--- src/rtl/rtc_calendar_if.sv ---
// Set/load and time-readout bundle for rtc_calendar.
// The alarm signals exist only when ALARM_EN is defined.
interface rtc_calendar_if #(
  parameter int YEAR_W = 12
);
  logic              set_en;
  logic [YEAR_W-1:0] set_year;
  logic [3:0]        set_month;
  logic [4:0]        set_day;
  logic [4:0]        set_hour;
  logic [5:0]        set_minute;
  logic [5:0]        set_second;
  logic [YEAR_W-1:0] year;
  logic [3:0]        month;
  logic [4:0]        day;
  logic [4:0]        hour;
  logic [5:0]        minute;
  logic [5:0]        second;
  logic              tick_1hz;
  logic              day_wrap;
  logic              set_err;
`ifdef ALARM_EN
  logic [4:0]        alarm_hour;
  logic [5:0]        alarm_minute;
  logic              alarm_arm;
  logic              alarm_clr;
  logic              alarm;
`endif

  modport master (
`ifdef ALARM_EN
    output alarm_hour, alarm_minute, alarm_arm, alarm_clr,
    input  alarm,
`endif
    output set_en, set_year, set_month, set_day, set_hour, set_minute, set_second,
    input  year, month, day, hour, minute, second, tick_1hz, day_wrap, set_err
  );

  modport slave (
`ifdef ALARM_EN
    input  alarm_hour, alarm_minute, alarm_arm, alarm_clr,
    output alarm,
`endif
    input  set_en, set_year, set_month, set_day, set_hour, set_minute, set_second,
    output year, month, day, hour, minute, second, tick_1hz, day_wrap, set_err
  );
endinterface

--- src/rtl/rtc_calendar.sv ---
// Real-time clock/calendar: CLK_HZ prescaler to 1 Hz, hh:mm:ss plus Gregorian date, validated load.
// Define ALARM_EN to add the sticky hour:minute alarm.
module rtc_calendar #(
  parameter int CLK_HZ   = 50_000_000,
  parameter int YEAR_W   = 12,
  parameter int RST_YEAR = 2021
) (
  input logic           clk,
  input logic           rst,
  rtc_calendar_if.slave bus
);
  localparam int            PW = $clog2(CLK_HZ);
  localparam logic [PW-1:0] TC = PW'(CLK_HZ - 1);

  logic [PW-1:0]     pre;
  logic [YEAR_W-1:0] nxt_year;
  logic [3:0]        nxt_month;
  logic [4:0]        nxt_day;
  logic [4:0]        nxt_hour;
  logic [5:0]        nxt_minute;
  logic [5:0]        nxt_second;
  logic              nxt_wrap;
  logic              set_ok;
  logic              load_now;
  logic              tick_now;

  function automatic logic is_leap(input logic [YEAR_W-1:0] y);
    int unsigned yi;
    yi = 32'(y);
    return (yi % 4 == 0) && ((yi % 100 != 0) || (yi % 400 == 0));
  endfunction

  function automatic logic [4:0] month_len(input logic [YEAR_W-1:0] y, input logic [3:0] m);
    case (m)
      4'd4, 4'd6, 4'd9, 4'd11: month_len = 5'd30;
      4'd2:                    month_len = is_leap(y) ? 5'd29 : 5'd28;
      default:                 month_len = 5'd31;
    endcase
  endfunction

  // A load wins over a coincident tick; a rejected load leaves the prescaler running.
  assign set_ok = (bus.set_month >= 4'd1) && (bus.set_month <= 4'd12) &&
                  (bus.set_day >= 5'd1) && (bus.set_day <= month_len(bus.set_year, bus.set_month)) &&
                  (bus.set_hour <= 5'd23) && (bus.set_minute <= 6'd59) && (bus.set_second <= 6'd59);
  assign load_now = bus.set_en && set_ok;
  assign tick_now = !load_now && (pre == TC);

  always_comb begin
    nxt_year   = bus.year;
    nxt_month  = bus.month;
    nxt_day    = bus.day;
    nxt_hour   = bus.hour;
    nxt_minute = bus.minute;
    nxt_second = bus.second;
    nxt_wrap   = 1'b0;
    if (bus.second != 6'd59) begin
      nxt_second = bus.second + 6'd1;
    end else begin
      nxt_second = 6'd0;
      if (bus.minute != 6'd59) begin
        nxt_minute = bus.minute + 6'd1;
      end else begin
        nxt_minute = 6'd0;
        if (bus.hour != 5'd23) begin
          nxt_hour = bus.hour + 5'd1;
        end else begin
          nxt_hour = 5'd0;
          nxt_wrap = 1'b1;
          if (bus.day != month_len(bus.year, bus.month)) begin
            nxt_day = bus.day + 5'd1;
          end else begin
            nxt_day = 5'd1;
            if (bus.month != 4'd12) begin
              nxt_month = bus.month + 4'd1;
            end else begin
              nxt_month = 4'd1;
              nxt_year  = bus.year + 1'b1;
            end
          end
        end
      end
    end
  end

  always_ff @(posedge clk or negedge rst) begin
    if (!rst) begin
      pre          <= '0;
      bus.year     <= YEAR_W'(RST_YEAR);
      bus.month    <= 4'd1;
      bus.day      <= 5'd1;
      bus.hour     <= 5'd0;
      bus.minute   <= 6'd0;
      bus.second   <= 6'd0;
      bus.tick_1hz <= 1'b0;
      bus.day_wrap <= 1'b0;
      bus.set_err  <= 1'b0;
    end else begin
      bus.tick_1hz <= tick_now;
      bus.day_wrap <= tick_now && nxt_wrap;
      bus.set_err  <= bus.set_en && !set_ok;
      if (load_now) begin
        pre        <= '0;
        bus.year   <= bus.set_year;
        bus.month  <= bus.set_month;
        bus.day    <= bus.set_day;
        bus.hour   <= bus.set_hour;
        bus.minute <= bus.set_minute;
        bus.second <= bus.set_second;
      end else if (tick_now) begin
        pre        <= '0;
        bus.year   <= nxt_year;
        bus.month  <= nxt_month;
        bus.day    <= nxt_day;
        bus.hour   <= nxt_hour;
        bus.minute <= nxt_minute;
        bus.second <= nxt_second;
      end else begin
        pre <= pre + 1'b1;
      end
    end
  end

`ifdef ALARM_EN
  // Only a tick can fire the alarm, so loading the alarm time directly never sets it.
  always_ff @(posedge clk or negedge rst) begin
    if (!rst) begin
      bus.alarm <= 1'b0;
    end else if (bus.alarm_clr) begin
      bus.alarm <= 1'b0;
    end else if (bus.alarm_arm && tick_now && (nxt_hour == bus.alarm_hour) &&
                 (nxt_minute == bus.alarm_minute) && (nxt_second == 6'd0)) begin
      bus.alarm <= 1'b1;
    end
  end
`else
  // This build carries no alarm hardware.
`endif
endmodule

--- src/flat_wrapper.sv ---
// flat-port wrapper written by rule: the top's interface ports become plain ports
module rtc_calendar_flat 
#(
  parameter int CLK_HZ   = 50_000_000,
  parameter int YEAR_W   = 12,
  parameter int RST_YEAR = 2021
)
  (clk, rst, bus_set_en, bus_set_year, bus_set_month, bus_set_day, bus_set_hour, bus_set_minute, bus_set_second, bus_year, bus_month, bus_day, bus_hour, bus_minute, bus_second, bus_tick_1hz, bus_day_wrap, bus_set_err);
  rtc_calendar_if #(.YEAR_W(YEAR_W)) bus_i ();
  input logic clk;
  input logic rst;
  input wire logic [$bits(bus_i.set_en)-1:0] bus_set_en;
  input wire logic [$bits(bus_i.set_year)-1:0] bus_set_year;
  input wire logic [$bits(bus_i.set_month)-1:0] bus_set_month;
  input wire logic [$bits(bus_i.set_day)-1:0] bus_set_day;
  input wire logic [$bits(bus_i.set_hour)-1:0] bus_set_hour;
  input wire logic [$bits(bus_i.set_minute)-1:0] bus_set_minute;
  input wire logic [$bits(bus_i.set_second)-1:0] bus_set_second;
  output wire logic [$bits(bus_i.year)-1:0] bus_year;
  output wire logic [$bits(bus_i.month)-1:0] bus_month;
  output wire logic [$bits(bus_i.day)-1:0] bus_day;
  output wire logic [$bits(bus_i.hour)-1:0] bus_hour;
  output wire logic [$bits(bus_i.minute)-1:0] bus_minute;
  output wire logic [$bits(bus_i.second)-1:0] bus_second;
  output wire logic [$bits(bus_i.tick_1hz)-1:0] bus_tick_1hz;
  output wire logic [$bits(bus_i.day_wrap)-1:0] bus_day_wrap;
  output wire logic [$bits(bus_i.set_err)-1:0] bus_set_err;
  assign bus_i.set_en = bus_set_en;
  assign bus_i.set_year = bus_set_year;
  assign bus_i.set_month = bus_set_month;
  assign bus_i.set_day = bus_set_day;
  assign bus_i.set_hour = bus_set_hour;
  assign bus_i.set_minute = bus_set_minute;
  assign bus_i.set_second = bus_set_second;
  assign bus_year = bus_i.year;
  assign bus_month = bus_i.month;
  assign bus_day = bus_i.day;
  assign bus_hour = bus_i.hour;
  assign bus_minute = bus_i.minute;
  assign bus_second = bus_i.second;
  assign bus_tick_1hz = bus_i.tick_1hz;
  assign bus_day_wrap = bus_i.day_wrap;
  assign bus_set_err = bus_i.set_err;
  rtc_calendar #(.CLK_HZ(CLK_HZ), .YEAR_W(YEAR_W), .RST_YEAR(RST_YEAR)) u_core (.clk(clk), .rst(rst), .bus(bus_i));
endmodule
--- config.mk ---
export PLATFORM = asap7
export DESIGN_NAME = rtc_calendar_flat
export DESIGN_NICKNAME = d
export VERILOG_FILES = /design/src/rtl/rtc_calendar_if.sv /design/src/rtl/rtc_calendar.sv /design/src/flat_wrapper.sv
export SDC_FILE = /design/constraint.sdc
export NUM_CORES = 1
export LEC_CHECK = 0
export BUFFER_PORTS_ARGS = -buffer_cell BUFx2_ASAP7_75t_R
export CAP_MARGIN = 20
export CORE_ASPECT_RATIO = 1.1
export CORE_MARGIN = 1
export CORE_UTILIZATION = 60
export CORNER = BC
export CTS_BUF_LIST = BUFx2_ASAP7_75t_R BUFx4_ASAP7_75t_R BUFx8_ASAP7_75t_R
export DETAILED_ROUTE_END_ITERATION = 8
export HOLD_SLACK_MARGIN = 5.0
export PLACE_DENSITY = 0.83
export REMOVE_ABC_BUFFERS = 1
export SLEW_MARGIN = 40
export SYNTH_ARGS = -nofsm -noshare
export SYNTH_HDL_FRONTEND = slang
export SYNTH_SLANG_ARGS = --single-unit
--- constraint.sdc ---
# times in ps, capacitances in fF
create_clock -name clk -period 720 [get_ports clk]
set_input_delay 144 -clock clk [delete_from_list [all_inputs] [get_ports clk]]
set_output_delay 144 -clock clk [all_outputs]
set_load 3 [all_outputs]
==> key figures, run 1 <==
Status
  – Status: finished clean

Logic synthesis
  – Synth cell types: 49
  – Compound-gate portion of the synthesized area: 0.268
  – FF+latch count, synth: 67
  – Adder-cell area share of the yosys netlist: 0.00289
  – Ys async rst share: 1.00
  – Synth warn: 1
  – Syn_area_per_cell: between 0.1 and 0.15 um^2
  – Post-synthesis cell count: around 730
  – Ys flop type: DFFASRHQNx1
  – Main combinational cell family by area after synthesis: simple AND/OR/NAND/NOR gates
  – XOR/XNOR share of the synthesized area: 0.0302
  – Register area share after synthesis: 0.280
  – Post-synthesis simple-gate area fraction: 0.345
  – Mapped cell area: 90.7 um^2

CTS
  – Clock Latency Late Sink: a little under 50 ps
  – Reg clk slew, reported paths: ~17 ps
  – H-tree levels: 3
  – Clock Tree Root: BUFx4
  – Cts hold-fix bufs: 0
  – CTS max path bufs: 2
  – TritonCTS clock tree: done
  – Number of CTS-inserted buffers: 9
  – Post-CTS Setup Inserts: 0
  – Clock Sinks: 67
  – Post-CTS Resized: 0

Route
  – Pre-Repair DR Iteration Count: 4
  – DR WL/cell: between 2 and 2.5 um
  – Mean number of vias per cell: ~8
  – Initial DRC count: around 150
  – Final ANT Viol Nets: 0
  – Drt drc: 0
  – Routed WL: about 2000 um
  – Vias: about 7500

Finish
  – Antenna cells: 0
  – Area delta synth->final: 10.9%
  – Fillers: 832
  – Fraction of layout cells with a size suffix above 1: 0.328
  – Nets: 892

Critical path
  – Slowest CP cell: AND2x2
  – CP dominant cell by count: OA211x2
  – CP peak stage delay: around 68 ps
  – CP Launch Type: primary input
  – Worst reg-to-reg setup slack: 232 ps
  – Critical-path cell list: BUFx2, INVx1, AO31x2, OA211x2, OA211x2, OR4x1, AO32x1, AND3x1, OA22x2, OA211x2, AO21x1, AND2x2, OA211x2, INVx1, OA21x2
  – Kind of critical path: in2reg
  – Critical Path Sink Type: flop
  – Arrival @ worst endpoint: roughly 600 ps
  – Worst endpoint required time: between 700 and 800 ps
  – Crit path max fanout: 47

Power
  – Reg power frac: 0.288
  – Leakage: 0.0524 uW
  – Clock power frac: 0.149
  – Tot Pwr: 596 uW
  – Switching pwr: about 270 uW
  – Pwr dens: around 5900 nW/um^2
  – Sw frac: 0.446
  – Comb power frac: 0.563
  – VDD IR max: between 1 and 1.5 mV
  – P_int: between 300 and 400 uW

Floorplan
  – Number of I/O pins: between 80 and 90
  – Initial Util: 0.613
  – Die Ht: ~15 um
  – Core area: roughly 150 um^2
  – Die width: 13.7 um
  – Full die area: roughly 200 um^2
  – Number of cell rows: 47

GRT
  – First-pass GRT wire length: approximately 3200 um
  – Overflow left after global routing: 0
  – Largest net degree at the start of global routing: 58
  – Total GRT Usage: 0.117
  – Vias in the first global route: about 7000

STA
  – Tmin final: between 500 and 600 ps
  – Fin. Hold Viols: 0
  – Setup ws final: 135 ps
  – Max Slew Vio Count: 0
  – Hold_ws: between 40 and 50 ps
  – Rel. slew slack: 0.563
  – F_max: ~1700 MHz
  – Least-Margin Pin Slew: approximately 140 ps
  – Period utilization: 0.813
  – Worst Clk Skew: 4.13 ps
  – RSZ-0062 raised after global routing: no
  – Setup Viol. Count Final: 0
  – Fin Setup TNS: 0 ps

Place
  – GPL Wtd Cong: approximately 0.57
  – Detail Placement HPWL: approximately 1500 um
  – Worst Setup Slack post-DPL: 96.8 ps
  – IO Port Bufs: 81

Hold path
  – Worst Hold Class: reg2reg

Job
  – MaxCap Viol Count: 0
-- worst max-delay path, delay by kind of cell --
family          cells  cell delay, ps
compound gates      9             272
simple gates        3             125
buf+inv             3              62
-- cells in the final DEF (no fill, tap or decap), types with 12 or more instances in the layout --
master	netlist	routed
OA211x2	27	27
AND2x2	34	34
NOR2x1	25	25
TIEHIx1	1	67
XNOR2x2	12	12
OR3x1	46	46
OAI21x1	15	15
AND4x1	23	23
AND5x1	12	12
NAND2x1	56	56
AND3x1	57	57
AO21x1	51	51
BUFx2	22	83
OR2x2	28	28
DFFASRHQNx1	67	67
OA21x2	41	41
OR4x1	17	17
INVx1	73	73
-- metrics by stage --
step,std cells,util,area (um^2)
floorplan,755,-,90.2
global placement,934,0.670,99.2
detailed placement,934,0.670,99.2
CTS,950,0.680,101
global route,950,0.680,101
finish,950,0.680,101
-- Yosys cell counts, drive strengths merged (11+ instances only) --
master | count | area (um^2)
NOR2 | 25 | 2.19
OAI21 | 15 | 1.75
OR3 | 48 | 4.23
AND5 | 12 | 1.40
AND2 | 35 | 3.12
INV | 75 | 3.31
AO21 | 52 | 4.56
OR5 | 11 | 1.28
OR2 | 28 | 2.45
NAND2 | 56 | 4.90
OA211 | 27 | 3.15
AND3 | 58 | 5.19
OA21 | 41 | 4.18
BUF | 39 | 3.41
DFFASRHQN | 67 | 25.4
OR4 | 18 | 1.85
XNOR2 | 13 | 2.10
AND4 | 24 | 2.46
-- cell type report --
cell class	instances	area (um^2)	area share
repair buffers	85	6.25	0.0622
tie cells	67	2.93	0.0291
inverters	75	3.31	0.0329
clock inverters	5	0.350	0.00348
well taps	94	2.74	0.0272
clock buffers	11	1.06	0.0106
flip-flops and latches	67	25.4	0.252
multi-input cells	546	58.6	0.582
-- cell families after synthesis --
| kind of cell | count (synthesis) |
|---|---|
| and+or+nand+nor | 328 |
| xor gates and xnor gates | 17 |
| adders and majority gates | 2 |
| AOI/OAI and AO/OA | 199 |
| DFF | 67 |
| other | 1 |
| buffers and inverters | 114 |
-- state kept, by name (all words and copies together) (netlist names), 4 cells and up --
register           cells
u_core.bus.hour        5
u_core.bus.minute      6
u_core.bus.day         5
u_core.bus.month       4
u_core.bus.year       12
u_core.pre            26
u_core.bus.second      6
-- path summary, 6_finish.rpt --
check	from	endpoint	cells past startpoint
worst max-delay path	bus_set_year[11]	u_core.bus.second[2]$_DFFE_PN0P_	15
max in group asynchronous	rst	u_core.bus.year[9]$_DFFE_PN1P_	2
worst min-delay path	u_core.pre[15]$_DFF_PN0_	u_core.pre[15]$_DFF_PN0_	2
worst min register to register	u_core.pre[15]$_DFF_PN0_	u_core.pre[15]$_DFF_PN0_	2
worst max register to register	u_core.bus.year[9]$_DFFE_PN1P_	u_core.bus.year[2]$_DFFE_PN1P_	14
min in group asynchronous	rst	u_core.bus.second[4]$_DFFE_PN0P_	1
-- per-layer routing --
metal  global-route usage  vias to the layer above  wire length, um
M2                  0.246                     4065              626
M3                  0.259                      535             1070
M5                 0.0316                        0               57
M1                      -                     2822                -
M6                      0                        0                0
M7                      0                        -                0
M4                 0.0267                       58              219
-- power groups by stage --
stage	clock [uW]	combinational, uW	sequential, uW
floorplan	0	277	168
global placement	0	328	173
detailed placement	0	333	174
CTS	88.8	334	171
global route	92.9	348	173
finish	89.0	335	172
(Power assumes the default switching activity.)
==> run 2: changes to the inputs <==
==> constraint.sdc (replaced) <==
# times in ps, capacitances in fF
create_clock -name clk -period 610 [get_ports clk]
set_input_delay 122 -clock clk [delete_from_list [all_inputs] [get_ports clk]]
set_output_delay 122 -clock clk [all_outputs]
set_load 3 [all_outputs]
==> key figures, run 2 (synthesized netlist as in run 1, its figures left out) <==
Status
  – Status: finished clean

Floorplan
  – Number of cell rows: 47
  – Initial Util: 0.613
  – Core area: 148 um^2
  – Number of I/O pins: slightly above 80
  – Die width: roughly 14 um
  – Die Ht: around 15 um
  – Full die area: between 200 and 250 um^2

Route
  – M4 wire length: ~190 um
  – Drt drc: 0
  – Final ANT Viol Nets: 0
  – DRT M2 WL: approximately 640 um
  – Mean number of vias per cell: between 7 and 8
  – Initial DRC count: 235
  – WL M3: between 1000 and 1500 um
  – Vias: 7420
  – Routed WL: ~1900 um
  – Pre-Repair DR Iteration Count: 4
  – DR WL/cell: ~2.0 um

Critical path
  – Kind of critical path: in2reg
  – CP Launch Type: primary input
  – Critical Path Sink Type: flop
  – Worst endpoint required time: 645 ps
  – Worst reg-to-reg setup slack: around 120 ps
  – Arrival @ worst endpoint: 538 ps
  – Crit path max fanout: 23

GRT
  – Largest net degree at the start of global routing: 44
  – First-pass GRT wire length: around 3100 um
  – Overflow left after global routing: 0
  – Total GRT Usage: 0.113
  – Vias in the first global route: 6772

Power
  – Reg power frac: 0.281
  – Leakage: 0.0532 uW
  – Comb power frac: 0.553
  – Pwr dens: about 7000 nW/um^2
  – Switching pwr: 323 uW
  – Sw frac: 0.452
  – P_int: 392 uW
  – Clock power frac: 0.166
  – VDD IR max: approximately 1.8 mV

Finish
  – Area delta synth->final: 12.1%
  – Final Instance Area: 102 um^2
  – Largest register by flop count: u_core.pre
  – Nets: between 800 and 900
  – Fraction of layout cells with a size suffix above 1: 0.331
  – Biggest regs: u_core.pre x26, u_core.bus.year x12
  – Fillers: between 800 and 900
  – Max reg flops: 26
  – Final Util: 0.687
  – Commonest non-fill, non-tap cells in the layout: 81 x BUFx2, 73 x INVx1, 67 x DFFASRHQNx1, 67 x TIEHIx1, 57 x AND3x1
  – Commonest non-fill, non-tap cell in the layout: BUFx2
  – Antenna cells: 0

STA
  – Least-Margin Pin Slew: approximately 120 ps
  – Setup ws final: around 110 ps
  – Tmin final: slightly above 500 ps
  – Setup Viol. Count Final: 0
  – Hold_ws: 47.7 ps
  – Fin. Hold Viols: 0
  – Worst Clk Skew: ~3.8 ps
  – Fin Setup TNS: 0 ps
  – Period utilization: 0.824
  – Max Slew Vio Count: 0
  – F_max: 1990 MHz
  – Rel. slew slack: 0.633
  – RSZ-0062 raised after global routing: no

Place
  – IO Port Bufs: approximately 80
  – Worst Setup Slack post-DPL: approximately 64 ps
  – Detail Placement HPWL: approximately 1500 um
  – GPL Wtd Cong: between 0.5 and 0.6
  – Area after DPL: between 90 and 100 um^2

CTS
  – TritonCTS clock tree: done
  – CTS max path bufs: 2
  – H-tree levels: 3
  – Number of CTS-inserted buffers: 9
  – Post-CTS Setup Inserts: 0
  – Clock Tree Root: BUFx4
  – Reg clk slew, reported paths: just under 20 ps
  – Clock Latency Late Sink: approximately 49 ps
  – Cts hold-fix bufs: 0
  – Clock Sinks: 67
  – Post-CTS Resized: 0

Hold path
  – Worst Hold Class: reg2reg

Job
  – MaxCap Viol Count: 0
-- run 2: cell types whose count changed in the layout (fill, tap and decap cells not counted) --
cell / delta
BUFx2: -2
BUFx3: +3
CKINVDCx6p67: +1
INVx5: +3
INVx3: -1
BUFx6f: +1
CKINVDCx5p33: +1
INVx2: -2
-- run 2: worst paths after layout --
path / to / from / cells past startpoint
max: u_core.bus.year[4]$_DFFE_PN0P_ / bus_set_year[11] / 16
min: u_core.pre[2]$_DFF_PN0_ / u_core.pre[2]$_DFF_PN0_ / 2
max reg2reg: u_core.bus.year[2]$_DFFE_PN1P_ / u_core.bus.year[10]$_DFFE_PN1P_ / 14
min reg2reg: u_core.pre[2]$_DFF_PN0_ / u_core.pre[2]$_DFF_PN0_ / 2
max in group asynchronous: u_core.bus.year[7]$_DFFE_PN1P_ / rst / 2
min in group asynchronous: u_core.bus.minute[2]$_DFFE_PN0P_ / rst / 1
-- run 2: layer usage --
metal | GRT usage | part of all wire | vias to the layer above
M1 | - | - | 2830
M2 | 0.241 | 0.33 | 4006
M3 | 0.247 | 0.53 | 502
M4 | 0.0259 | 0.098 | 78
M5 | 0.0334 | 0.033 | 4
M6 | 0 | 0.0016 | 0
M7 | 0 | 0 | -
-- run 2: through the flow --
stage                     power (uW)  instances
after floorplan                  525        755
after global placement           592        938
after detailed placement         597        938
after CTS                        713        954
after global routing             738        954
final                            715        954
-- run 2: cell type report --
type	instances	area, um^2	area share
Multi-Input combinational cell	546	58.6	0.576
Tie cell	67	2.93	0.0288
Timing Repair Buffer	89	6.66	0.0655
Inverter	75	3.31	0.0326
Sequential cell	67	25.4	0.250
Clock inverter	7	1.14	0.0112
Tap cell	94	2.74	0.0270
Clock buffer	9	0.919	0.00903
-- run 2: power by group through the flow --
stage          Clock [uW]  Combinational, uW  Sequential (uW)
2_1_floorplan           0                327              198
3_3_place_gp            0                388              204
3_5_place_dp            0                393              205
4_1_cts               119                394              201
5_1_grt               124                410              203
6_report              119                395              201
-- run 2: worst max-delay path, stage by stage --
cell and delay (ps):
BUFx2 26, INVx1 29, AO31x2 22, OA211x2 31
OA211x2 29, OR4x1 39, AO32x1 38, NAND3x1 20
AO21x1 16, OA211x2 20, AO21x1 15, AND2x2 33
BUFx6f 25, AND5x1 31, AO22x1 17, OR2x2 13
==> run 3: changes to the inputs <==
==> constraint.sdc (replaced) <==
# times in ps, capacitances in fF
create_clock -name clk -period 483 [get_ports clk]
set_input_delay 96.6 -clock clk [delete_from_list [all_inputs] [get_ports clk]]
set_output_delay 96.6 -clock clk [all_outputs]
set_load 3 [all_outputs]
==> key figures, run 3 (synthesized netlist as in run 1, its figures left out) <==
Status
  – Status: finished clean

CTS
  – H-tree levels: 3
  – Clock Latency Late Sink: about 50 ps
  – CTS max path bufs: 2
  – Number of CTS-inserted buffers: 9
  – Clock Sinks: 67
  – Clock Tree Root: BUFx4
  – TritonCTS clock tree: done
  – Reg clk slew, reported paths: ~20 ps

Critical path
  – Critical R2R Capture: u_core.bus.year[2]$_DFFE_PN1P_
  – CP dominant cell by count: OA211x2
  – Worst reg-to-reg setup slack: 14 ps
  – Critical Path Sink Type: flop
  – CP peak stage delay: 72 ps
  – Worst reg2reg path startpoint: u_core.bus.year[10]$_DFFE_PN1P_
  – Last element of the critical path: u_core.bus.year[2]$_DFFE_PN1P_
  – R2R depth: 14
  – Worst endpoint required time: about 520 ps
  – Crit path max fanout: 11
  – Arrival @ worst endpoint: 503 ps
  – Largest delay contributor family on the critical path: simple AND/OR/NAND/NOR gates
  – Slowest CP cell: DFFASRHQNx1
  – Buf/Inv on CP: 0
  – CP Launch Type: flop
  – Setup crit start: u_core.bus.year[10]$_DFFE_PN1P_
  – Kind of critical path: reg2reg
  – Critical-path cell list: NOR2x1, NAND2x1, AO32x2, AOI21x1, OR4x2, OA211x2, OA211x2, OR4x1, OA211x2, OA31x2, OR3x2, AND3x1, NAND2x1, AO31x2
  – Worst path depth: 14

Route
  – Routed WL: roughly 2000 um
  – Drt drc: 0
  – Mean number of vias per cell: around 7.8
  – Final ANT Viol Nets: 0
  – Vias: about 7700
  – DR WL/cell: approximately 2.0 um
  – Pre-Repair DR Iteration Count: 4
  – Initial DRC count: 175

Finish
  – Register area: ~25 um^2
  – Nets: between 900 and 1000
  – Fraction of layout cells with a size suffix above 1: 0.353
  – Antenna cells: 0
  – Largest register by flop count: u_core.pre
  – Biggest regs: u_core.pre x26, u_core.bus.year x12
  – Fillers: ~800
  – Commonest non-fill, non-tap cell in the layout: BUFx2
  – Post-route insts no fill: approximately 1000
  – Commonest non-fill, non-tap cells in the layout: 81 x BUFx2, 73 x INVx1, 67 x DFFASRHQNx1, 67 x TIEHIx1, 57 x AND3x1
  – Area delta synth->final: 15.0%
  – Multi-input gate area: 58.6 um^2
  – Max reg flops: 26

GRT
  – First-pass GRT wire length: between 3000 and 4000 um
  – Vias in the first global route: slightly above 7000
  – Largest net degree at the start of global routing: 39
  – Overflow left after global routing: 0
  – Total GRT Usage: 0.117

STA
  – Fin. Hold Viols: 0
  – Hold_ws: 49.8 ps
  – Least-Margin Pin Slew: around 160 ps
  – Tmin final: around 470 ps
  – Fin Setup TNS: 0 ps
  – Setup Viol. Count Final: 0
  – F_max: 2130 MHz
  – Max Slew Vio Count: 0
  – RSZ-0062 raised after global routing: no
  – Rel. slew slack: 0.493
  – Period utilization: 0.971
  – Worst Clk Skew: 4.26 ps

Floorplan
  – Number of cell rows: 47
  – Die width: ~14 um
  – Core area: 148 um^2
  – Die Ht: 14.9 um
  – Full die area: just over 200 um^2
  – Number of I/O pins: a little over 80
  – Initial Util: 0.613

Power
  – VDD IR max: slightly above 2 mV
  – Leakage: 0.0559 uW
  – Clock power frac: 0.156
  – Pwr dens: ~9000 nW/um^2
  – P_int: roughly 510 uW
  – Sw frac: 0.449
  – Comb power frac: 0.578
  – Reg power frac: 0.266
  – Switching pwr: around 410 uW

Place
  – Dpl cells: just under 1000
  – Detail Placement HPWL: around 1600 um
  – IO Port Bufs: 81
  – GPL Wtd Cong: approximately 0.58

Hold path
  – Worst Hold Class: reg2reg

Job
  – MaxCap Viol Count: 0
run 3: changes by cell type in the layout (fill, tap and decap cells not counted), sizes merged:
cell and change:
BUF +29, CKINVDC -1, INV +1
run 3: final cells by class:
cell class	instances	area share
Multi-Input combinational cell	546	0.562
Sequential cell	67	0.244
Timing Repair Buffer	118	0.0921
Inverter	75	0.0317
Tie cell	67	0.0281
Tap cell	94	0.0263
Clock buffer	9	0.00881
Clock inverter	7	0.00797
run 3: worst min-delay path by stage:
stage / start / depth (start not counted) / to
final: u_core.pre[15]$_DFF_PN0_ / 2 / u_core.pre[15]$_DFF_PN0_
after global routing: u_core.pre[6]$_DFF_PN0_ / 2 / u_core.pre[6]$_DFF_PN0_
after CTS: u_core.pre[6]$_DFF_PN0_ / 2 / u_core.pre[6]$_DFF_PN0_
after detailed placement: u_core.pre[6]$_DFF_PN0_ / 2 / u_core.pre[6]$_DFF_PN0_
after global placement: u_core.pre[2]$_DFF_PN0_ / 2 / u_core.pre[2]$_DFF_PN0_
after floorplan: u_core.pre[15]$_DFF_PN0_ / 2 / u_core.pre[15]$_DFF_PN0_
run 3: per-stage QoR:
step,setup slack [ps],instance area (um^2),total power (uW),utilization
after floorplan,-49.2,90.2,664,-
after global placement,8.75,102,764,0.691
after detailed placement,4.53,102,772,0.691
after CTS,13.3,104,913,0.703
after global routing,6.08,104,946,0.705
final,13.9,104,920,0.705
run 3: what timing repair did:
action	CTS	global route
resized for setup	0	0
setup endpoints to repair	0	1
hold buffers	0	0
setup buffers	0	2
hold endpoints to repair	0	0
run 3: power by group through the flow:
| stage | clock (uW) | combinational [uW] | sequential (uW) |
|---|---|---|---|
| global placement | 0 | 514 | 249 |
| finish | 143 | 532 | 245 |
| global route | 149 | 550 | 247 |
| floorplan | 0 | 413 | 250 |
| detailed placement | 0 | 522 | 251 |
| CTS | 144 | 523 | 246 |
run 3: routing by layer:
layer | routed length, um | track usage | vias to the layer above
M6 | 0 | 0 | 0
M7 | 0 | 0 | -
M1 | - | - | 2888
M5 | 65 | 0.0340 | 0
M2 | 639 | 0.242 | 4137
M3 | 1090 | 0.265 | 581
M4 | 209 | 0.0230 | 70
run 3: tightest hold or removal path, stage by stage (launching register included):
cell         delay [ps]
DFFASRHQNx1          45
NAND2x1               7
AND3x1               12
